The PDK used here is ASAP7 with modified .lib files: the timing, capacitance and power values were changed, while the .lef, .gds and wire RC files are unchanged. All results below are for the modified .lib, and differ from what the original PDK gives.

### src/rtl/sample_pkg.sv
// Shared types, parameters and fixed-point helpers for the uniform point sampler.
// Fixed-point format: signed TOTAL_BITS, FRAC_BITS fractional bits, all arithmetic wraps.
package sample_pkg;

  localparam int unsigned N_SAMPLES  = 32;
  localparam int unsigned LOG2_N     = 5;
  localparam int unsigned INT_BITS   = 12;
  localparam int unsigned FRAC_BITS  = 4;
  localparam int unsigned TOTAL_BITS = INT_BITS + FRAC_BITS;

  typedef logic signed [TOTAL_BITS-1:0] fix_t;
  typedef logic [LOG2_N-1:0]            idx_t;

  typedef enum logic [1:0] {IDLE, SETUP, RUN} state_e;

  // Uniform z step: (far - near) with one guard bit, floor-divided by N_SAMPLES.
  function automatic fix_t step_calc(input fix_t near_v, input fix_t far_v);
    logic signed [TOTAL_BITS:0] diff;
    logic signed [TOTAL_BITS:0] shifted;
    diff    = {far_v[TOTAL_BITS-1], far_v} - {near_v[TOTAL_BITS-1], near_v};
    shifted = diff >>> LOG2_N;
    return shifted[TOTAL_BITS-1:0];
  endfunction

  // Full-width signed product, rescaled by FRAC_BITS, low bits kept (wraps).
  function automatic fix_t fix_mul(input fix_t a, input fix_t b);
    logic signed [2*TOTAL_BITS-1:0] a_w;
    logic signed [2*TOTAL_BITS-1:0] b_w;
    logic signed [2*TOTAL_BITS-1:0] prod;
    a_w  = a;
    b_w  = b;
    prod = a_w * b_w;
    prod = prod >>> FRAC_BITS;
    return prod[TOTAL_BITS-1:0];
  endfunction

  function automatic fix_t fix_add(input fix_t a, input fix_t b);
    fix_t sum;
    sum = a + b;
    return sum;
  endfunction

endpackage

### src/rtl/sample_pt_lane.sv
// One axis of the shared point datapath: pt_o = o_i + ((d_i * z_i) >>> FRAC_BITS).
// Ports:
//   o_i  - ray origin component
//   d_i  - ray direction component
//   z_i  - sample depth
//   pt_o - sampled point component (combinational, wrapping)
module sample_pt_lane
  import sample_pkg::*;
(
  input  fix_t o_i,
  input  fix_t d_i,
  input  fix_t z_i,
  output fix_t pt_o
);

  assign pt_o = fix_add(o_i, fix_mul(d_i, z_i));

endmodule

### src/rtl/sample_points_seq.sv
// Per-ray uniform point sampler. Accepts one ray, computes the z step, then streams
// N_SAMPLES points o + d*z over a valid/ready interface using one shared 3-lane datapath.
// Ports:
//   clk, rst_n                 - clock, async active-low reset
//   ray_valid/ray_ready        - ray handshake (ready only when idle)
//   ray_o_*/ray_d_*/near/far   - ray origin, direction, depth bounds
//   pt_valid/pt_ready          - point handshake
//   pt_x/y/z, pt_zval, pt_idx  - registered sample point, depth and index
//   pt_last                    - marks the final sample of the ray
//   busy                       - a ray is in flight
module sample_points_seq
  import sample_pkg::*;
(
  input  logic clk,
  input  logic rst_n,
  input  logic ray_valid,
  output logic ray_ready,
  input  fix_t ray_o_x,
  input  fix_t ray_o_y,
  input  fix_t ray_o_z,
  input  fix_t ray_d_x,
  input  fix_t ray_d_y,
  input  fix_t ray_d_z,
  input  fix_t near,
  input  fix_t far,
  output logic pt_valid,
  input  logic pt_ready,
  output fix_t pt_x,
  output fix_t pt_y,
  output fix_t pt_z,
  output fix_t pt_zval,
  output idx_t pt_idx,
  output logic pt_last,
  output logic busy
);

  state_e state_q;
  fix_t   o_x_q, o_y_q, o_z_q;
  fix_t   d_x_q, d_y_q, d_z_q;
  fix_t   near_q, far_q, step_q;
  fix_t   pt_x_q, pt_y_q, pt_z_q, pt_zval_q;
  idx_t   pt_idx_q;
  logic   pt_valid_q, pt_last_q;

  fix_t zval_d;
  fix_t lane_x, lane_y, lane_z;

  // The point register doubles as the z accumulator: in SETUP the datapath sees near,
  // in RUN it sees the next z so the following point is ready at the handshake edge.
  assign zval_d = (state_q == SETUP) ? near_q : fix_add(pt_zval_q, step_q);

  sample_pt_lane u_lane_x (.o_i(o_x_q), .d_i(d_x_q), .z_i(zval_d), .pt_o(lane_x));
  sample_pt_lane u_lane_y (.o_i(o_y_q), .d_i(d_y_q), .z_i(zval_d), .pt_o(lane_y));
  sample_pt_lane u_lane_z (.o_i(o_z_q), .d_i(d_z_q), .z_i(zval_d), .pt_o(lane_z));

  always_ff @(posedge clk or negedge rst_n) begin
    if (!rst_n) begin
      state_q    <= IDLE;
      o_x_q      <= '0;
      o_y_q      <= '0;
      o_z_q      <= '0;
      d_x_q      <= '0;
      d_y_q      <= '0;
      d_z_q      <= '0;
      near_q     <= '0;
      far_q      <= '0;
      step_q     <= '0;
      pt_x_q     <= '0;
      pt_y_q     <= '0;
      pt_z_q     <= '0;
      pt_zval_q  <= '0;
      pt_idx_q   <= '0;
      pt_valid_q <= 1'b0;
      pt_last_q  <= 1'b0;
    end else begin
      unique case (state_q)
        IDLE: begin
          if (ray_valid) begin
            o_x_q   <= ray_o_x;
            o_y_q   <= ray_o_y;
            o_z_q   <= ray_o_z;
            d_x_q   <= ray_d_x;
            d_y_q   <= ray_d_y;
            d_z_q   <= ray_d_z;
            near_q  <= near;
            far_q   <= far;
            state_q <= SETUP;
          end
        end
        SETUP: begin
          step_q     <= step_calc(near_q, far_q);
          pt_x_q     <= lane_x;
          pt_y_q     <= lane_y;
          pt_z_q     <= lane_z;
          pt_zval_q  <= zval_d;
          pt_idx_q   <= '0;
          pt_last_q  <= 1'b0;
          pt_valid_q <= 1'b1;
          state_q    <= RUN;
        end
        RUN: begin
          if (pt_ready) begin
            if (pt_last_q) begin
              pt_valid_q <= 1'b0;
              pt_last_q  <= 1'b0;
              state_q    <= IDLE;
            end else begin
              pt_x_q    <= lane_x;
              pt_y_q    <= lane_y;
              pt_z_q    <= lane_z;
              pt_zval_q <= zval_d;
              pt_idx_q  <= pt_idx_q + idx_t'(1);
              pt_last_q <= (pt_idx_q == idx_t'(N_SAMPLES - 2));
            end
          end
        end
        default: state_q <= IDLE;
      endcase
    end
  end

  assign ray_ready = (state_q == IDLE);
  assign busy      = (state_q != IDLE);
  assign pt_valid  = pt_valid_q;
  assign pt_last   = pt_last_q;
  assign pt_x      = pt_x_q;
  assign pt_y      = pt_y_q;
  assign pt_z      = pt_z_q;
  assign pt_zval   = pt_zval_q;
  assign pt_idx    = pt_idx_q;

endmodule

### config.mk
export PLATFORM = asap7
export DESIGN_NAME = sample_points_seq
export DESIGN_NICKNAME = d
export VERILOG_FILES = /design/src/rtl/sample_pkg.sv /design/src/rtl/sample_pt_lane.sv /design/src/rtl/sample_points_seq.sv
export SDC_FILE = /design/constraint.sdc
export NUM_CORES = 2
export LEC_CHECK = 0
export BC_NLDM_LIB_FILES = /design/modified/asap7sc7p5t_AO_RVT_FF_nldm_211120.lib /design/modified/asap7sc7p5t_INVBUF_RVT_FF_nldm_220122.lib /design/modified/asap7sc7p5t_OA_RVT_FF_nldm_211120.lib /design/modified/asap7sc7p5t_SIMPLE_RVT_FF_nldm_211120.lib /design/modified/asap7sc7p5t_SEQ_RVT_FF_nldm_220123.lib
export BUFFER_PORTS_ARGS = -buffer_cell BUFx4_ASAP7_75t_R
export CORE_MARGIN = 0.5
export CORE_UTILIZATION = 35
export CORNER = BC
export DETAILED_ROUTE_END_ITERATION = 8
export HOLD_SLACK_MARGIN = 2.0
export PLACE_DENSITY = 0.53
export RECOVER_POWER = 100
export SLEW_MARGIN = 10
export SYNTH_ARGS = -nofsm -noshare
export SYNTH_HDL_FRONTEND = slang
export SYNTH_SLANG_ARGS = --single-unit
### constraint.sdc
# times in ps, capacitances in fF
create_clock -name clk -period 3310 [get_ports clk]
set_input_delay 331 -clock clk [delete_from_list [all_inputs] [get_ports clk]]
set_output_delay 331 -clock clk [all_outputs]
set_load 1 [all_outputs]
### asap7_excerpts/config.mk
# From asap7/config.mk (excerpt)
# The design's config.mk overrides what is set with ?=.
export DONT_USE_CELLS          = *x1p*_ASAP7* *xp*_ASAP7*
export DONT_USE_CELLS          += SDF* ICG*
export IO_PLACER_H             ?= M4
export IO_PLACER_V             ?= M5
export PLACE_DENSITY ?= 0.60
export MIN_ROUTING_LAYER       ?= M2
export MIN_CLK_ROUTING_LAYER   ?= M4
export MAX_ROUTING_LAYER       ?= M7
### asap7_excerpts/tech.lef
# From asap7/lef/asap7_tech_1x_201209.lef (excerpt)
LAYER M1
  TYPE ROUTING ;
  DIRECTION VERTICAL ;
  PITCH 0.036 ;
  WIDTH 0.018 ;
END M1
LAYER M2
  TYPE ROUTING ;
  DIRECTION HORIZONTAL ;
  WIDTH 0.018 ;
  PITCH 0.045 0.036 ;
END M2
LAYER M3
  TYPE ROUTING ;
  DIRECTION VERTICAL ;
  PITCH 0.036 ;
  WIDTH 0.018 ;
END M3
LAYER M4
  TYPE ROUTING ;
  DIRECTION HORIZONTAL ;
  PITCH 0.048 ;
  WIDTH 0.024 ;
END M4
LAYER M5
  TYPE ROUTING ;
  DIRECTION VERTICAL ;
  PITCH 0.048 ;
  WIDTH 0.024 ;
END M5
LAYER M6
  TYPE ROUTING ;
  DIRECTION HORIZONTAL ;
  PITCH 0.064 ;
  WIDTH 0.032 ;
END M6
LAYER M7
  TYPE ROUTING ;
  DIRECTION VERTICAL ;
  PITCH 0.064 ;
  WIDTH 0.032 ;
  TYPE ROUTING ;
  DIRECTION VERTICAL ;
END M7
# From asap7/lef/asap7sc7p5t_28_R_1x_220121a.lef (excerpt)
SITE asap7sc7p5t
  CLASS CORE ;
  SIZE 0.054 BY 0.270 ;
END asap7sc7p5t
### asap7_excerpts/setRC.tcl
# From asap7/setRC.tcl (excerpt)
# kohm/um and fF/um, for estimates until the routed wires are extracted.
set_layer_rc -layer M2 -resistance 4.62311E-02 -capacitance 1.84542E-01
set_layer_rc -layer M3 -resistance 3.63251E-02 -capacitance 1.53955E-01
set_layer_rc -layer M4 -resistance 2.03083E-02 -capacitance 1.89434E-01
set_layer_rc -layer M5 -resistance 1.93005E-02 -capacitance 1.71593E-01
set_layer_rc -layer M6 -resistance 1.18619E-02 -capacitance 1.76146E-01
set_layer_rc -layer M7 -resistance 1.25311E-02 -capacitance 1.47030E-01
set_wire_rc -signal -resistance 3.23151E-02 -capacitance 1.73323E-01
set_wire_rc -clock -resistance 5.13971E-02 -capacitance 1.44549E-01
### asap7_excerpts/modified/cells.lib
/* modified .lib: these are not the original PDK's values */
/* Excerpt of the modified library that the flow read. Cells: for some kinds of gate, the type with
   the most instances after synthesis. Some cells of the worst setup path after layout are included.
   Some of that path's arcs have their delay table, with only the index points near the path's slews
   and loads. Where several tables fit an arc's edges, the slowest sets its delay; tables that set
   no delay on this path are left out. Further tables are examples, with their first few index
   points only. Units and nominal conditions, the same in each file, are given once. Other cells,
   attributes and tables are omitted. */
/* /design/modified/asap7sc7p5t_AO_RVT_FF_nldm_211120.lib (modified) */
library (asap7sc7p5t_AO_RVT_FF_nldm_211120) {
  delay_model : table_lookup;
  capacitive_load_unit (1,ff);
  leakage_power_unit : "1pW";
  time_unit : "1ps";
  voltage_unit : "1V";
  nom_voltage : 0.77;
  lu_table_template (delay_template_7x7_x1) {
    variable_1 : input_net_transition;
    variable_2 : total_output_net_capacitance;
  }
  cell (AO21x1_ASAP7_75t_R) {
    area : 0.08748;
    leakage_power () {
      value : 105.799;
    }
    pin (Y) {
      direction : output;
      function : "(A1 * A2) + (B)";
    }
    pin (A1) {
      direction : input;
      capacitance : 0.824611;
    }
    pin (A2) {
      direction : input;
      capacitance : 0.84345;
    }
    pin (B) {
      direction : input;
      capacitance : 0.843836;
    }
  }
  cell (AO221x1_ASAP7_75t_R) {
    area : 0.1458;
    pin (Y) {
      direction : output;
      function : "(A1 * A2) + (B1 * B2) + (C)";
      timing () {
        related_pin : "A2";
        timing_sense : positive_unate;
        timing_type : combinational;
        when : "(A1 * !B1 * !B2 * !C)";
        cell_rise (delay_template_7x7_x1) {
          index_1 ("20, 40, 80");
          index_2 ("11.52, 23.04, 46.08");
          values ( \
            "60.1935, 94.6935, 163.517", \
            "64.1438, 98.6611, 167.408", \
            "70.2038, 104.808, 173.629" \
          );
        }
      }
    }
    pin (A1) {
      direction : input;
      capacitance : 0.697449;
    }
    pin (A2) {
      direction : input;
      capacitance : 0.651982;
    }
    pin (B1) {
      direction : input;
      capacitance : 0.758679;
    }
    pin (B2) {
      direction : input;
      capacitance : 0.714989;
    }
    pin (C) {
      direction : input;
      capacitance : 0.710768;
    }
  }
}
/* /design/modified/asap7sc7p5t_INVBUF_RVT_FF_nldm_220122.lib (modified) */
library (asap7sc7p5t_INVBUF_RVT_FF_nldm_211120) {
  lu_table_template (delay_template_7x7_x1) {
    variable_1 : input_net_transition;
    variable_2 : total_output_net_capacitance;
  }
  cell (BUFx2_ASAP7_75t_R) {
    area : 0.0729;
    leakage_power () {
      value : 56.5361;
    }
    pin (Y) {
      direction : output;
      function : "A";
      timing () {
        related_pin : "A";
        timing_sense : positive_unate;
        timing_type : combinational;
        cell_rise (delay_template_7x7_x1) {
          index_1 ("5, 10, 20");
          index_2 ("1.44, 2.88, 5.76");
          values ( \
            "15.9129, 18.7808, 23.8662", \
            "17.825, 20.6856, 25.774", \
            "21.2135, 24.0562, 29.1318" \
          );
        }
      }
    }
    pin (A) {
      direction : input;
      capacitance : 0.530879;
    }
  }
  cell (INVx1_ASAP7_75t_R) {
    area : 0.04374;
    leakage_power () {
      value : 38.4871;
    }
    pin (Y) {
      direction : output;
      function : "!A";
      timing () {
        related_pin : "A";
        timing_sense : negative_unate;
        timing_type : combinational;
        cell_rise (delay_template_7x7_x1) {
          index_1 ("10, 20, 40, 80, 160");
          index_2 ("1.44, 2.88, 5.76, 11.52, 23.04");
          values ( \
            "6.9302, 9.94468, 15.9484, 27.8629, 51.6511", \
            "9.12813, 12.6987, 18.7055, 30.5822, 54.315", \
            "12.1551, 16.9382, 24.1808, 36.2458, 60.0734", \
            "16.4243, 22.8002, 32.5506, 47.1579, 71.0696", \
            "22.3612, 30.8564, 44.1607, 63.6715, 92.9166" \
          );
        }
      }
    }
    pin (A) {
      direction : input;
      capacitance : 0.731576;
    }
  }
}
/* /design/modified/asap7sc7p5t_OA_RVT_FF_nldm_211120.lib (modified) */
library (asap7sc7p5t_OA_RVT_FF_nldm_211120) {
  lu_table_template (delay_template_7x7_x1) {
    variable_1 : input_net_transition;
    variable_2 : total_output_net_capacitance;
  }
  cell (OA21x2_ASAP7_75t_R) {
    area : 0.10206;
    leakage_power () {
      value : 112.473;
    }
    pin (Y) {
      direction : output;
      function : "(A1 * B) + (A2 * B)";
    }
    pin (A1) {
      direction : input;
      capacitance : 0.649275;
    }
    pin (A2) {
      direction : input;
      capacitance : 0.680915;
    }
    pin (B) {
      direction : input;
      capacitance : 0.668137;
    }
  }
  cell (OA31x2_ASAP7_75t_R) {
    area : 0.2187;
    pin (Y) {
      direction : output;
      function : "(A1 * B1) + (A2 * B1) + (A3 * B1)";
      timing () {
        related_pin : "A2";
        timing_sense : positive_unate;
        timing_type : combinational;
        cell_rise (delay_template_7x7_x1) {
          index_1 ("5, 10");
          index_2 ("1.44, 2.88, 5.76");
          values ( \
            "20.6496, 23.544, 28.3928", \
            "22.0026, 24.9101, 29.7685" \
          );
        }
      }
    }
    pin (A1) {
      direction : input;
      capacitance : 1.0257;
    }
    pin (A2) {
      direction : input;
      capacitance : 1.03022;
    }
    pin (A3) {
      direction : input;
      capacitance : 1.21662;
    }
    pin (B1) {
      direction : input;
      capacitance : 0.583972;
    }
  }
}
/* /design/modified/asap7sc7p5t_SIMPLE_RVT_FF_nldm_211120.lib (modified) */
library (asap7sc7p5t_SIMPLE_RVT_FF_nldm_250407) {
  lu_table_template (delay_template_7x7) {
    variable_1 : input_net_transition;
    variable_2 : total_output_net_capacitance;
  }
  power_lut_template (power_template_7x7) {
    variable_1 : input_transition_time;
    variable_2 : total_output_net_capacitance;
  }
  cell (AND2x2_ASAP7_75t_R) {
    area : 0.08748;
    cell_leakage_power : 66.7143;
    leakage_power () {
      value : 66.7143;
    }
    pin (Y) {
      direction : output;
      function : "(A * B)";
      timing () {
        related_pin : "B";
        timing_sense : positive_unate;
        timing_type : combinational;
        cell_rise (delay_template_7x7) {
          index_1 ("40, 80, 160");
          index_2 ("11.52, 23.04, 46.08");
          values ( \
            "25.6608, 36.2608, 57.2719", \
            "28.8581, 39.4969, 60.5728", \
            "32.8824, 43.4087, 64.4875" \
          );
        }
      }
    }
    pin (A) {
      direction : input;
      capacitance : 0.786083;
    }
    pin (B) {
      direction : input;
      capacitance : 0.802045;
    }
  }
  cell (FAx1_ASAP7_75t_R) {
    area : 0.20412;
    cell_leakage_power : 87.258;
    leakage_power () {
      value : 87.258;
    }
    pin (CON) {
      direction : output;
      function : "(!A * !B) + (!A * !CI) + (!B * !CI)";
      timing () {
        related_pin : "B";
        timing_sense : negative_unate;
        timing_type : combinational;
        when : "(A * !CI)";
        cell_fall (delay_template_7x7) {
          index_1 ("40, 80");
          index_2 ("1.44, 2.88, 5.76");
          values ( \
            "27.0619, 34.5947, 47.6115", \
            "34.1805, 44.019, 60.1934" \
          );
        }
      }
      internal_power () {
        related_pin : "CI";
        rise_power (power_template_7x7) {
          index_1 ("5, 10, 20");
          index_2 ("0.72, 1.44");
          values ( \
            "0.293174, 0.295193", \
            "0.288859, 0.292026", \
            "0.282071, 0.286689" \
          );
        }
      }
    }
    pin (SN) {
      direction : output;
      function : "(A * B * !CI) + (A * !B * CI) + (!A * B * CI) + (!A * !B * !CI)";
    }
    pin (A) {
      direction : input;
      capacitance : 2.32934;
    }
    pin (B) {
      direction : input;
      capacitance : 2.55586;
    }
    pin (CI) {
      direction : input;
      capacitance : 1.88247;
    }
  }
  cell (NAND2x1_ASAP7_75t_R) {
    area : 0.08748;
    cell_leakage_power : 46.7346;
    leakage_power () {
      value : 46.7346;
    }
    pin (Y) {
      direction : output;
      function : "(!A) + (!B)";
      timing () {
        related_pin : "A";
        timing_sense : negative_unate;
        timing_type : combinational;
        cell_rise (delay_template_7x7) {
          index_1 ("10, 20");
          index_2 ("1.44, 2.88, 5.76");
          values ( \
            "7.64349, 10.269, 15.4105", \
            "9.8429, 12.5719, 17.7228" \
          );
        }
      }
    }
    pin (A) {
      direction : input;
      capacitance : 1.33794;
    }
    pin (B) {
      direction : input;
      capacitance : 1.33988;
    }
  }
  cell (NOR2x1_ASAP7_75t_R) {
    area : 0.08748;
    cell_leakage_power : 31.1936;
    leakage_power () {
      value : 31.1936;
    }
    pin (Y) {
      direction : output;
      function : "(!A * !B)";
      timing () {
        related_pin : "B";
        timing_sense : negative_unate;
        timing_type : combinational;
        cell_fall (delay_template_7x7) {
          index_1 ("40, 80, 160");
          index_2 ("0.72, 1.44, 2.88");
          values ( \
            "13.3394, 17.4203, 24.0089", \
            "17, 22.3691, 31.0303", \
            "21.9004, 28.9788, 40.2949" \
          );
        }
      }
      internal_power () {
        related_pin : "B";
        rise_power (power_template_7x7) {
          index_1 ("5, 10, 20");
          index_2 ("0.72, 1.44, 2.88");
          values ( \
            "0.326355, 0.333897, 0.339963", \
            "0.31797, 0.324224, 0.332467", \
            "0.316488, 0.319661, 0.324918" \
          );
        }
      }
    }
    pin (A) {
      direction : input;
      capacitance : 1.37269;
    }
    pin (B) {
      direction : input;
      capacitance : 1.39128;
    }
  }
  cell (OR2x2_ASAP7_75t_R) {
    area : 0.08748;
    cell_leakage_power : 71.5553;
    leakage_power () {
      value : 71.5553;
    }
    pin (Y) {
      direction : output;
      function : "(A) + (B)";
    }
    pin (A) {
      direction : input;
      capacitance : 0.62579;
    }
    pin (B) {
      direction : input;
      capacitance : 0.623526;
    }
  }
  cell (OR4x1_ASAP7_75t_R) {
    area : 0.10206;
    pin (Y) {
      direction : output;
      function : "(A) + (B) + (C) + (D)";
      timing () {
        related_pin : "B";
        timing_sense : positive_unate;
        timing_type : combinational;
        cell_fall (delay_template_7x7) {
          index_1 ("5, 10, 20, 40, 80, 160, 320");
          index_2 ("0.72, 1.44");
          values ( \
            "20.1769, 22.6275", \
            "20.9829, 23.4271", \
            "22.8023, 25.2403", \
            "26.0747, 28.6076", \
            "31.242, 33.8263", \
            "39.9579, 42.6831", \
            "54.3789, 57.3503" \
          );
        }
      }
    }
    pin (A) {
      direction : input;
      capacitance : 0.716054;
    }
    pin (B) {
      direction : input;
      capacitance : 0.668873;
    }
    pin (C) {
      direction : input;
      capacitance : 0.667444;
    }
    pin (D) {
      direction : input;
      capacitance : 0.687183;
    }
  }
  cell (TIEHIx1_ASAP7_75t_R) {
    area : 0.04374;
    cell_leakage_power : 0.804307;
    leakage_power () {
      value : 0.804307;
    }
    pin (H) {
      direction : output;
      function : "1";
    }
  }
  cell (XNOR2x2_ASAP7_75t_R) {
    area : 0.16038;
    cell_leakage_power : 189.869;
    leakage_power () {
      value : 189.869;
    }
    pin (Y) {
      direction : output;
      function : "(A * B) + (!A * !B)";
      timing () {
        related_pin : "A";
        timing_sense : non_unate;
        timing_type : combinational;
        cell_rise (delay_template_7x7) {
          index_1 ("5, 10, 20");
          index_2 ("1.44, 2.88, 5.76");
          values ( \
            "16.7956, 18.6322, 21.9295", \
            "17.7315, 19.5724, 22.8665", \
            "19.3694, 21.2081, 24.5106" \
          );
        }
      }
    }
    pin (A) {
      direction : input;
      capacitance : 1.00648;
    }
    pin (B) {
      direction : input;
      capacitance : 0.943336;
    }
  }
}
/* /design/modified/asap7sc7p5t_SEQ_RVT_FF_nldm_220123.lib (modified) */
library (asap7sc7p5t_SEQ_RVT_FF_nldm_220123) {
  lu_table_template (delay_template_7x7) {
    variable_1 : input_net_transition;
    variable_2 : total_output_net_capacitance;
  }
  power_lut_template (passive_power_template_7x1) {
    variable_1 : input_transition_time;
  }
  cell (DFFASRHQNx1_ASAP7_75t_R) {
    area : 0.37908;
    leakage_power () {
      value : 202.111;
    }
    pin (QN) {
      direction : output;
      function : "IQN";
      timing () {
        related_pin : "CLK";
        timing_sense : non_unate;
        timing_type : rising_edge;
        cell_fall (delay_template_7x7) {
          index_1 ("10, 20");
          index_2 ("11.52, 23.04");
          values ( \
            "69.0525, 95.0989", \
            "71.6868, 97.728" \
          );
        }
      }
    }
    pin (CLK) {
      direction : input;
      capacitance : 0.608814;
      internal_power () {
        when : "(!D * !RESETN * !SETN * !QN)";
        rise_power (passive_power_template_7x1) {
          index_1 ("5, 10");
          values ( \
            "0.18732, 0.18461" \
          );
        }
      }
    }
    pin (D) {
      direction : input;
      capacitance : 0.754349;
    }
    pin (RESETN) {
      direction : input;
      capacitance : 0.97152;
    }
    pin (SETN) {
      direction : input;
      capacitance : 1.409;
    }
    ff (IQN,IQNN) {
      clear : "!SETN";
      clocked_on : "CLK";
      next_state : "!D";
      preset : "!RESETN";
    }
  }
}
(results with the modified .lib)
Word-level counts from Yosys, hierarchy flattened:

Index checks and enable logic that the tools add are counted.

* $add $sub $neg: 6
* multiply operators: 3
* eq/ne operators: 7
* muxes and demuxes: 26
* reduce and logical (&&, ||, !) cells: 8

Operators with widths (number)
* 16-bit 2-to-1 mux: 9
* 16-bit one-hot mux with 2 select lines: 4
* 16-bit by 16-bit multiplier with 20-bit output: 3
* 16-bit adder: 3
* 16-bit by 16-bit subtractor with 17-bit output: 1
* 16-bit by 12-bit adder with 16-bit output: 1
* 5-bit 2-to-1 mux: 2
* 5-bit one-hot mux with 2 select lines: 1
* 3-bit AND reduction: 3
* 2-bit != test, second input constant: 4
* 2-bit 2-to-1 mux: 3
* 2-bit one-hot mux with 3 select lines: 1
* 5-bit by 1-bit adder with 5-bit output, second input constant: 1
* 5-bit == test, second input constant: 1
* 1-bit 2-to-1 mux: 4
* 1-bit one-hot mux with 2 select lines: 2
* 2-bit AND reduction: 2
* 2-bit nonzero test: 2
* 2-bit by 1-bit == test with 1-bit output, second input constant: 1
* 2-bit == test, second input constant: 1
* 2-bit logical NOT: 1

* bits in registers: 213
* input bits: 132
* output and inout bits: 73
* word-level logic and storage cells: 67

Logic depth before layout (Yosys ltp):

* depth after elaboration: 7
* gate-level depth with buffers: 46
* gate-level depth less buffers: 44

By module:

A second synthesis with hierarchy kept.

* cell total of the unflattened synthesis: 3967
* area, all modules: 467.566 µm²

By module, submodules not included
* sample_points_seq: times used 1, cells each 1182, area each 164.287 µm², sequential area each 80.744 µm²
* sample_pt_lane at u_lane_x: times used 1, cells each 963, area each 105.326 µm², sequential area each 0.000 µm²
* sample_pt_lane at u_lane_z: times used 1, cells each 911, area each 99.042 µm², sequential area each 0.000 µm²
* sample_pt_lane at u_lane_y: times used 1, cells each 911, area each 98.911 µm², sequential area each 0.000 µm²

Worst setup path after synthesis:

No wires, ideal clock.

* kind: flip-flop to flip-flop
* from: register step_q[0]
* to: register pt_x_q[15] (netlist: pt_x[15])
* setup time: 14.0 ps
* arrival time: 1120.1 ps
* required time: 3296.0 ps
* slack: 2175.9 ps
* stages on the path, launching flop included: 43
* path buffers: 2
* period minus slack after synthesis: 1134.1 ps
* cells stage by stage: DFFASRHQNx1 -> OR2x2 -> INVx1 -> FAx1 -> MAJx2 -> MAJx2 -> OA21x2 -> NOR3x1 -> OAI22x1 -> OA21x2 -> OA21x2 -> OR5x1 -> OA21x2 -> XNOR2x2 -> AO21x1 -> BUFx2 -> BUFx2 -> NOR2x1 -> [... 7 more ...] -> XOR2x2 -> XNOR2x2 -> XNOR2x2 -> XNOR2x2 -> XNOR2x2 -> XNOR2x2 -> XNOR2x2 -> OR3x1 -> AO21x1 -> OA211x2 -> OR3x1 -> OA211x2 -> OR3x1 -> AOI21x1 -> NOR3x1 -> OR3x1 -> AOI21x1 -> OA31x2

* cells in the longest elaborated chain, start to end: 7

RTL lines
* start, declared: line sample_points_seq.sv:40 `fix_t near_q, far_q, step_q;`
* start signal, assigned: line sample_points_seq.sv:91 `step_q <= step_calc(near_q, far_q);`
* 16-bit by 12-bit adder with 16-bit output (*): line sample_pkg.sv:39 `sum = a + b;`
* 16-bit 2-to-1 mux (*): line sample_points_seq.sv:50 `assign zval_d = (state_q == SETUP) ? near_q : fix_add(pt_zval_q, step_q);`
* 16-bit by 16-bit multiplier with 20-bit output (*): line sample_pkg.sv:32 `prod = a_w * b_w;`
* 16-bit adder (*): line sample_pkg.sv:39
* 16-bit 2-to-1 mux: line sample_points_seq.sv:103 `if (pt_last_q) begin`
* 16-bit 2-to-1 mux: line sample_points_seq.sv:102 `if (pt_ready) begin`
* 16-bit one-hot mux with 2 select lines (*): line sample_points_seq.sv:76 `unique case (state_q)`
* end signal, assigned: line sample_points_seq.sv:92 `pt_x_q <= lane_x;`
* end signal, assigned: line sample_points_seq.sv:108 `pt_x_q <= lane_x;`
* end, declared: line sample_points_seq.sv:41 `fix_t pt_x_q, pt_y_q, pt_z_q, pt_zval_q;`

Mark *: on every way between the ends. The rest lies on a longest branch, timed or not. The select of a mux whose other input is x is not followed.
A chain may end at the register's enable or synchronous reset.

Worst setup path in the final report:

* from: register state_q[0]
* to: register pt_y_q[15] (netlist: pt_y[15])

* cells in the longest elaborated chain, start to end: 7
* elaborated cells on any way between the ends: 12
* classes of those cells: add/sub (1); mul (1); eq/ne (4); mux (4); reduce/logical (2)

RTL lines
* start, declared: line sample_points_seq.sv:37 `state_e state_q;`
* start signal, assigned: line sample_points_seq.sv:58 `state_q <= IDLE;`
* start signal, assigned: line sample_points_seq.sv:87 `state_q <= SETUP;`
* start signal, assigned: line sample_points_seq.sv:99 `state_q <= RUN;`
* 2-bit by 1-bit == test with 1-bit output: line sample_points_seq.sv:50, sample_points_seq.sv:76
* 16-bit 2-to-1 mux: line sample_points_seq.sv:50
* 16-bit by 16-bit multiplier with 20-bit output: line sample_pkg.sv:32
* 16-bit adder: line sample_pkg.sv:39
* 16-bit 2-to-1 mux: line sample_points_seq.sv:103
* 16-bit 2-to-1 mux: line sample_points_seq.sv:102
* 16-bit one-hot mux with 2 select lines: line sample_points_seq.sv:76
* end signal, assigned: line sample_points_seq.sv:93 `pt_y_q <= lane_y;`
* end signal, assigned: line sample_points_seq.sv:109 `pt_y_q <= lane_y;`
* end, declared: line sample_points_seq.sv:41

Several ways; a longest one is shown, not always the timed one. The select of a mux whose other input is x is not followed.

The excerpt's cells in the synthesized netlist:

Instances and area
* INVx1: number 708, area 30.968 µm²
* NOR2x1: number 611, area 53.450 µm²
* FAx1: number 408, area 83.281 µm²
* BUFx2: number 236, area 17.204 µm²
* XNOR2x2: number 235, area 37.689 µm²
* AO21x1: number 225, area 19.683 µm²
* DFFASRHQNx1: number 213, area 80.744 µm²
* OR2x2: number 117, area 10.235 µm²
* OA21x2: number 103, area 10.512 µm²
* AND2x2: number 100, area 8.748 µm²
* NAND2x1: number 86, area 7.523 µm²
* OR4x1: number 17, area 1.735 µm²
* OA31x2: number 16, area 3.499 µm²
* AO221x1: number 15, area 2.187 µm²
* TIEHIx1: number 1, area 0.044 µm²
* other types (31): number 657, area 83.048 µm²
* all cells: number 3748, area 450.551 µm²

Slew, load and delay along the final worst setup path:

With extracted wires. A load is pins plus wire; the timer also models wire resistance, so a delay can differ from the table's value at that load.

* kind: flip-flop to flip-flop
* launch clock arrival: 86.6 ps

Arc by arc
* DFFASRHQNx1: arc CLK to QN, edges rise to fall, wire delay to the input 0.0 ps, input slew 16.3 ps, fanout 15, load 14.57 fF, arc delay 75.3 ps
* INVx1: arc A to Y, edges fall to rise, wire delay to the input 5.2 ps, input slew 83.8 ps, fanout 14, load 15.00 fF, arc delay 54.0 ps
* AND2x2: arc B to Y, edges rise to rise, wire delay to the input 2.3 ps, input slew 83.6 ps, fanout 26, load 30.44 fF, arc delay 44.4 ps
* AO221x1: arc A2 to Y, edges rise to rise, wire delay to the input 1.5 ps, input slew 70.5 ps, fanout 18, load 19.35 fF, arc delay 85.1 ps
* OR2x2: arc B to Y, edges rise to rise, wire delay to the input 8.1 ps, input slew 148.7 ps, fanout 16, load 27.91 fF, arc delay 56.7 ps
* NOR2x1: arc B to Y, edges rise to fall, wire delay to the input 2.7 ps, input slew 79.5 ps, fanout 1, load 1.95 fF, arc delay 25.3 ps
* FAx1: arc CI to SN, edges fall to fall, wire delay to the input 0.1 ps, input slew 31.3 ps, fanout 8, load 8.71 fF, arc delay 143.2 ps
* OR4x1: arc B to Y, edges fall to fall, wire delay to the input 1.5 ps, input slew 190.9 ps, fanout 1, load 0.80 fF, arc delay 43.0 ps
* INVx1: arc A to Y, edges fall to rise, wire delay to the input 0.1 ps, input slew 11.3 ps, fanout 1, load 2.60 fF, arc delay 9.6 ps
* FAx1: arc B to SN, edges rise to rise, wire delay to the input 0.2 ps, input slew 14.6 ps, fanout 2, load 2.63 fF, arc delay 55.0 ps
* NOR3x1: arc A to Y, edges rise to fall, wire delay to the input 0.2 ps, input slew 63.2 ps, fanout 5, load 5.56 fF, arc delay 40.6 ps
* FAx1: arc CI to CON, edges fall to rise, wire delay to the input 0.3 ps, input slew 50.6 ps, fanout 7, load 6.76 fF, arc delay 65.0 ps
* [... 8 more ...]
* OA31x2: arc B1 to Y, edges fall to fall, wire delay to the input 0.0 ps, input slew 4.2 ps, fanout 1, load 0.73 fF, arc delay 18.4 ps
* OR4x1: arc B to Y, edges fall to fall, wire delay to the input 0.1 ps, input slew 8.1 ps, fanout 1, load 0.79 fF, arc delay 20.9 ps
* OA21x2: arc A1 to Y, edges fall to fall, wire delay to the input 0.1 ps, input slew 8.6 ps, fanout 1, load 1.62 fF, arc delay 19.1 ps
* AOI21x1: arc A2 to Y, edges fall to rise, wire delay to the input 0.2 ps, input slew 9.1 ps, fanout 3, load 5.23 fF, arc delay 22.6 ps
* FAx1: arc B to CON, edges rise to fall, wire delay to the input 0.6 ps, input slew 41.6 ps, fanout 2, load 2.63 fF, arc delay 33.6 ps
* MAJx2: arc B to Y, edges fall to fall, wire delay to the input 0.2 ps, input slew 42.4 ps, fanout 1, load 1.02 fF, arc delay 32.8 ps
* AO21x1: arc A2 to Y, edges fall to fall, wire delay to the input 0.1 ps, input slew 9.6 ps, fanout 3, load 2.85 fF, arc delay 23.5 ps
* OA22x2: arc B2 to Y, edges fall to fall, wire delay to the input 0.1 ps, input slew 20.5 ps, fanout 2, load 1.57 fF, arc delay 25.2 ps
* AO221x1: arc B1 to Y, edges fall to fall, wire delay to the input 0.1 ps, input slew 10.3 ps, fanout 1, load 1.47 fF, arc delay 26.0 ps
* NAND2x1: arc A to Y, edges fall to rise, wire delay to the input 0.1 ps, input slew 14.9 ps, fanout 2, load 2.75 fF, arc delay 11.0 ps
* AND3x1: arc C to Y, edges rise to rise, wire delay to the input 0.3 ps, input slew 15.2 ps, fanout 1, load 1.08 fF, arc delay 13.6 ps
* OA31x2: arc A2 to Y, edges rise to rise, wire delay to the input 0.1 ps, input slew 7.9 ps, fanout 1, load 0.90 fF, arc delay 20.3 ps

* arrival time: 1295.1 ps
* required time: 3381.1 ps
* slack: 2086.0 ps

(results with the modified .lib)
==> key figures <==
Status
  – Status: finished, violations left
  – Failing checks: max-capacitance violations, max-slew violations

Clock network
  – Post-CTS Hold Buffers: 0
  – CTS tree: done
  – H-tree depth: 1
  – Post-CTS repair timing setup buffer count: 0
  – Worst skew pair latency: 90 ps
  – Worst-path clk slew: 16 ps
  – Number of clock sinks: 213
  – CTS Buf Count: 16
  – Worst-case clock buffer depth: 3
  – Number of gates resized after CTS: 0
  – Root buf cell: BUFx8

Logic synthesis
  – Cells after Synth: 3748
  – Syn Area/Cell: 0.120 um^2
  – Main synth FF type: DFFASRHQNx1
  – Mapped Area: 451 um^2
  – FF+latch count, synth: 213
  – Yosys warning total: 1
  – Most numerous cell in the Yosys netlist: INVx1
  – Most frequent cells after synthesis: INVx1, NOR2x1, FAx1
  – Yosys top cell by area: FAx1
  – Sequential area share after synthesis: 17.9%
  – Area contributors post-synth: FAx1, DFFASRHQNx1, NOR2x1, XNOR2x2, INVx1
  – Top-area cell type share of the netlist area: 18.5%
  – Count of cell types in the netlist: 46
  – Ys async rst share: 100%

Detailed routing
  – 1st-iter DRT viols: 688
  – Routed len/inst: 2.51 um
  – Post-route DRC: 0
  – Via density: 7.11
  – Via count: 30700
  – Antenna-violating nets left: 0
  – WL final: 10800 um
  – Initial DRT Pass Iterations: 4

STA
  – Slew Limit Fails: 229
  – Fin crit period: 1224 ps
  – Setup violators final: 0
  – RSZ-0062 raised after global routing: no
  – Tcrit/Tclk final: 37.0%
  – Final hold viol count: 0
  – Max Clock Freq: 817 MHz
  – Fin Setup TNS: 0 ps
  – Slew @ Worst Pin: 562 ps
  – Worst Skew: 10.0 ps
  – Slew HR: -75.8%

Setup path
  – Slowest cell on the critical path: FAx1
  – Critical path class: reg2reg
  – CP delay by family, top: adder cells
  – Worst Setup SP: state_q[0]
  – Critical path buffer and inverter count: 5
  – RR Startpoint: state_q[0]
  – CP max stage delay: 143 ps
  – Crit start category: flop
  – Critical Path AT: 1295 ps
  – Worst Path Required: 3381 ps
  – CP max FO: 26
  – CP Capture Type: flop
  – Most common cell type on the critical path: FAx1

Floorplanning
  – Die width: 36.9 um
  – Core footprint: 0.00128 mm^2
  – Die Span Y: 36.9 um
  – DIE AREA: 0.00136 mm^2
  – Row count: 132
  – # IOs: 205
  – Starting density of the core: 35.3%

Flow run
  – MaxCap Viol Count: 1

Global routing
  – Tot GR Track Use: 9.61%
  – Total gr overflow: 0
  – Vias in the first global route: 28500
  – Largest net degree at the start of global routing: 88
  – First-pass GRT wire length: 16400 um

Layout
  – Area Growth Syn to Fin: 6.93%
  – Nets: 4513
  – Share of cells above drive strength 1: 28.9%
  – Antenna diodes: 0

Min path
  – Hold Crit Start: pt_valid
  – Hold/Removal Path Class: reg2reg

Placement
  – IO buf count: 204
  – GP Congestion: 0.584
  – Hpwl dp: 8450 um
worst register-to-register path, delay by kind of cell, from the launching register on:
kind	cells	stage delay, ps
AO/OA/AOI/OAI	8	242
XOR/XNOR	2	44
adder cells (fa/ha/maj)	6	396
buffers and inverters	5	164
flip-flops	1	75
AND/OR/NAND/NOR	9	287
path summary, 6_finish.rpt:
path / end / slack [ps] / depth (start not counted)
hold / removal: pt_valid / 45 / 1
min in group asynchronous: near_q[2] / 296 / 1
setup reg to reg: pt_y[15] / 2086 / 30
hold reg to reg: pt_valid / 45 / 1
max in group asynchronous: o_y_q[12] / 2521 / 4
setup / recovery: pt_y[15] / 2086 / 30
cell families (layout without fill, tap and decap cells):
family                   count (synthesis)  in the layout  synth area share, %
AO/OA/AOI/OAI                          525            525                 13.2
other                                    1            213              0.00971
buffers and inverters                  960            982                 11.1
XOR/XNOR                               362            362                 12.9
flip-flops                             213            213                 17.9
adder cells (fa/ha/maj)                504            504                 21.3
AND/OR/NAND/NOR                       1183           1183                 23.6
cells in the final DEF (no fill, tap or decap), types with 85 or more instances in the layout:
master	n
XOR2x2	126
FAx1	408
XNOR2x2	235
TIEHIx1	213
OR3x1	114
INVx1	708
OR2x2	117
DFFASRHQNx1	213
AO21x1	222
BUFx4	203
NAND2x1	86
AND2x2	100
OA21x2	103
NOR2x1	611
MAJx2	96
AND3x1	85
stage by stage:
step / instances / hold slack [ps] / setup slack [ps] / util (%) / area [um^2]
after detailed placement: 4283 / 44.6 / 2036 / 37.3 / 475
after global routing: 4313 / 46.0 / 2046 / 37.8 / 482
after CTS: 4310 / 44.8 / 2027 / 37.8 / 482
final: 4313 / 45.1 / 2086 / 37.8 / 482
after floorplan: 3960 / 41.0 / 2176 / - / 460
after global placement: 4283 / 43.7 / 2048 / 37.3 / 475
layer usage:
layer | routed length [um] | vias to the layer above | global-route usage (%)
M1 | - | 10900 | -
M2 | 4470 | 18200 | 24.2
M3 | 5380 | 1433 | 19.7
M4 | 817 | 168 | 1.81
M5 | 158 | 0 | 0.987
M6 | 0 | 0 | 0
M7 | 0 | - | 0
layout make-up:
cell class                 count  area, um^2
tap                          331        9.65
timing repair buffer         247        24.4
fill                        6587         794
multi-input combinational   2574         320
inverter                     708        31.0
clock buffer                  21        5.95
sequential                   213        80.7
clock inverter                 6       0.816
tie                          213        9.32
Power is left out: the tool's default activity adds up to more than one toggle a clock period on the data nets, which glitch-free logic cannot reach.
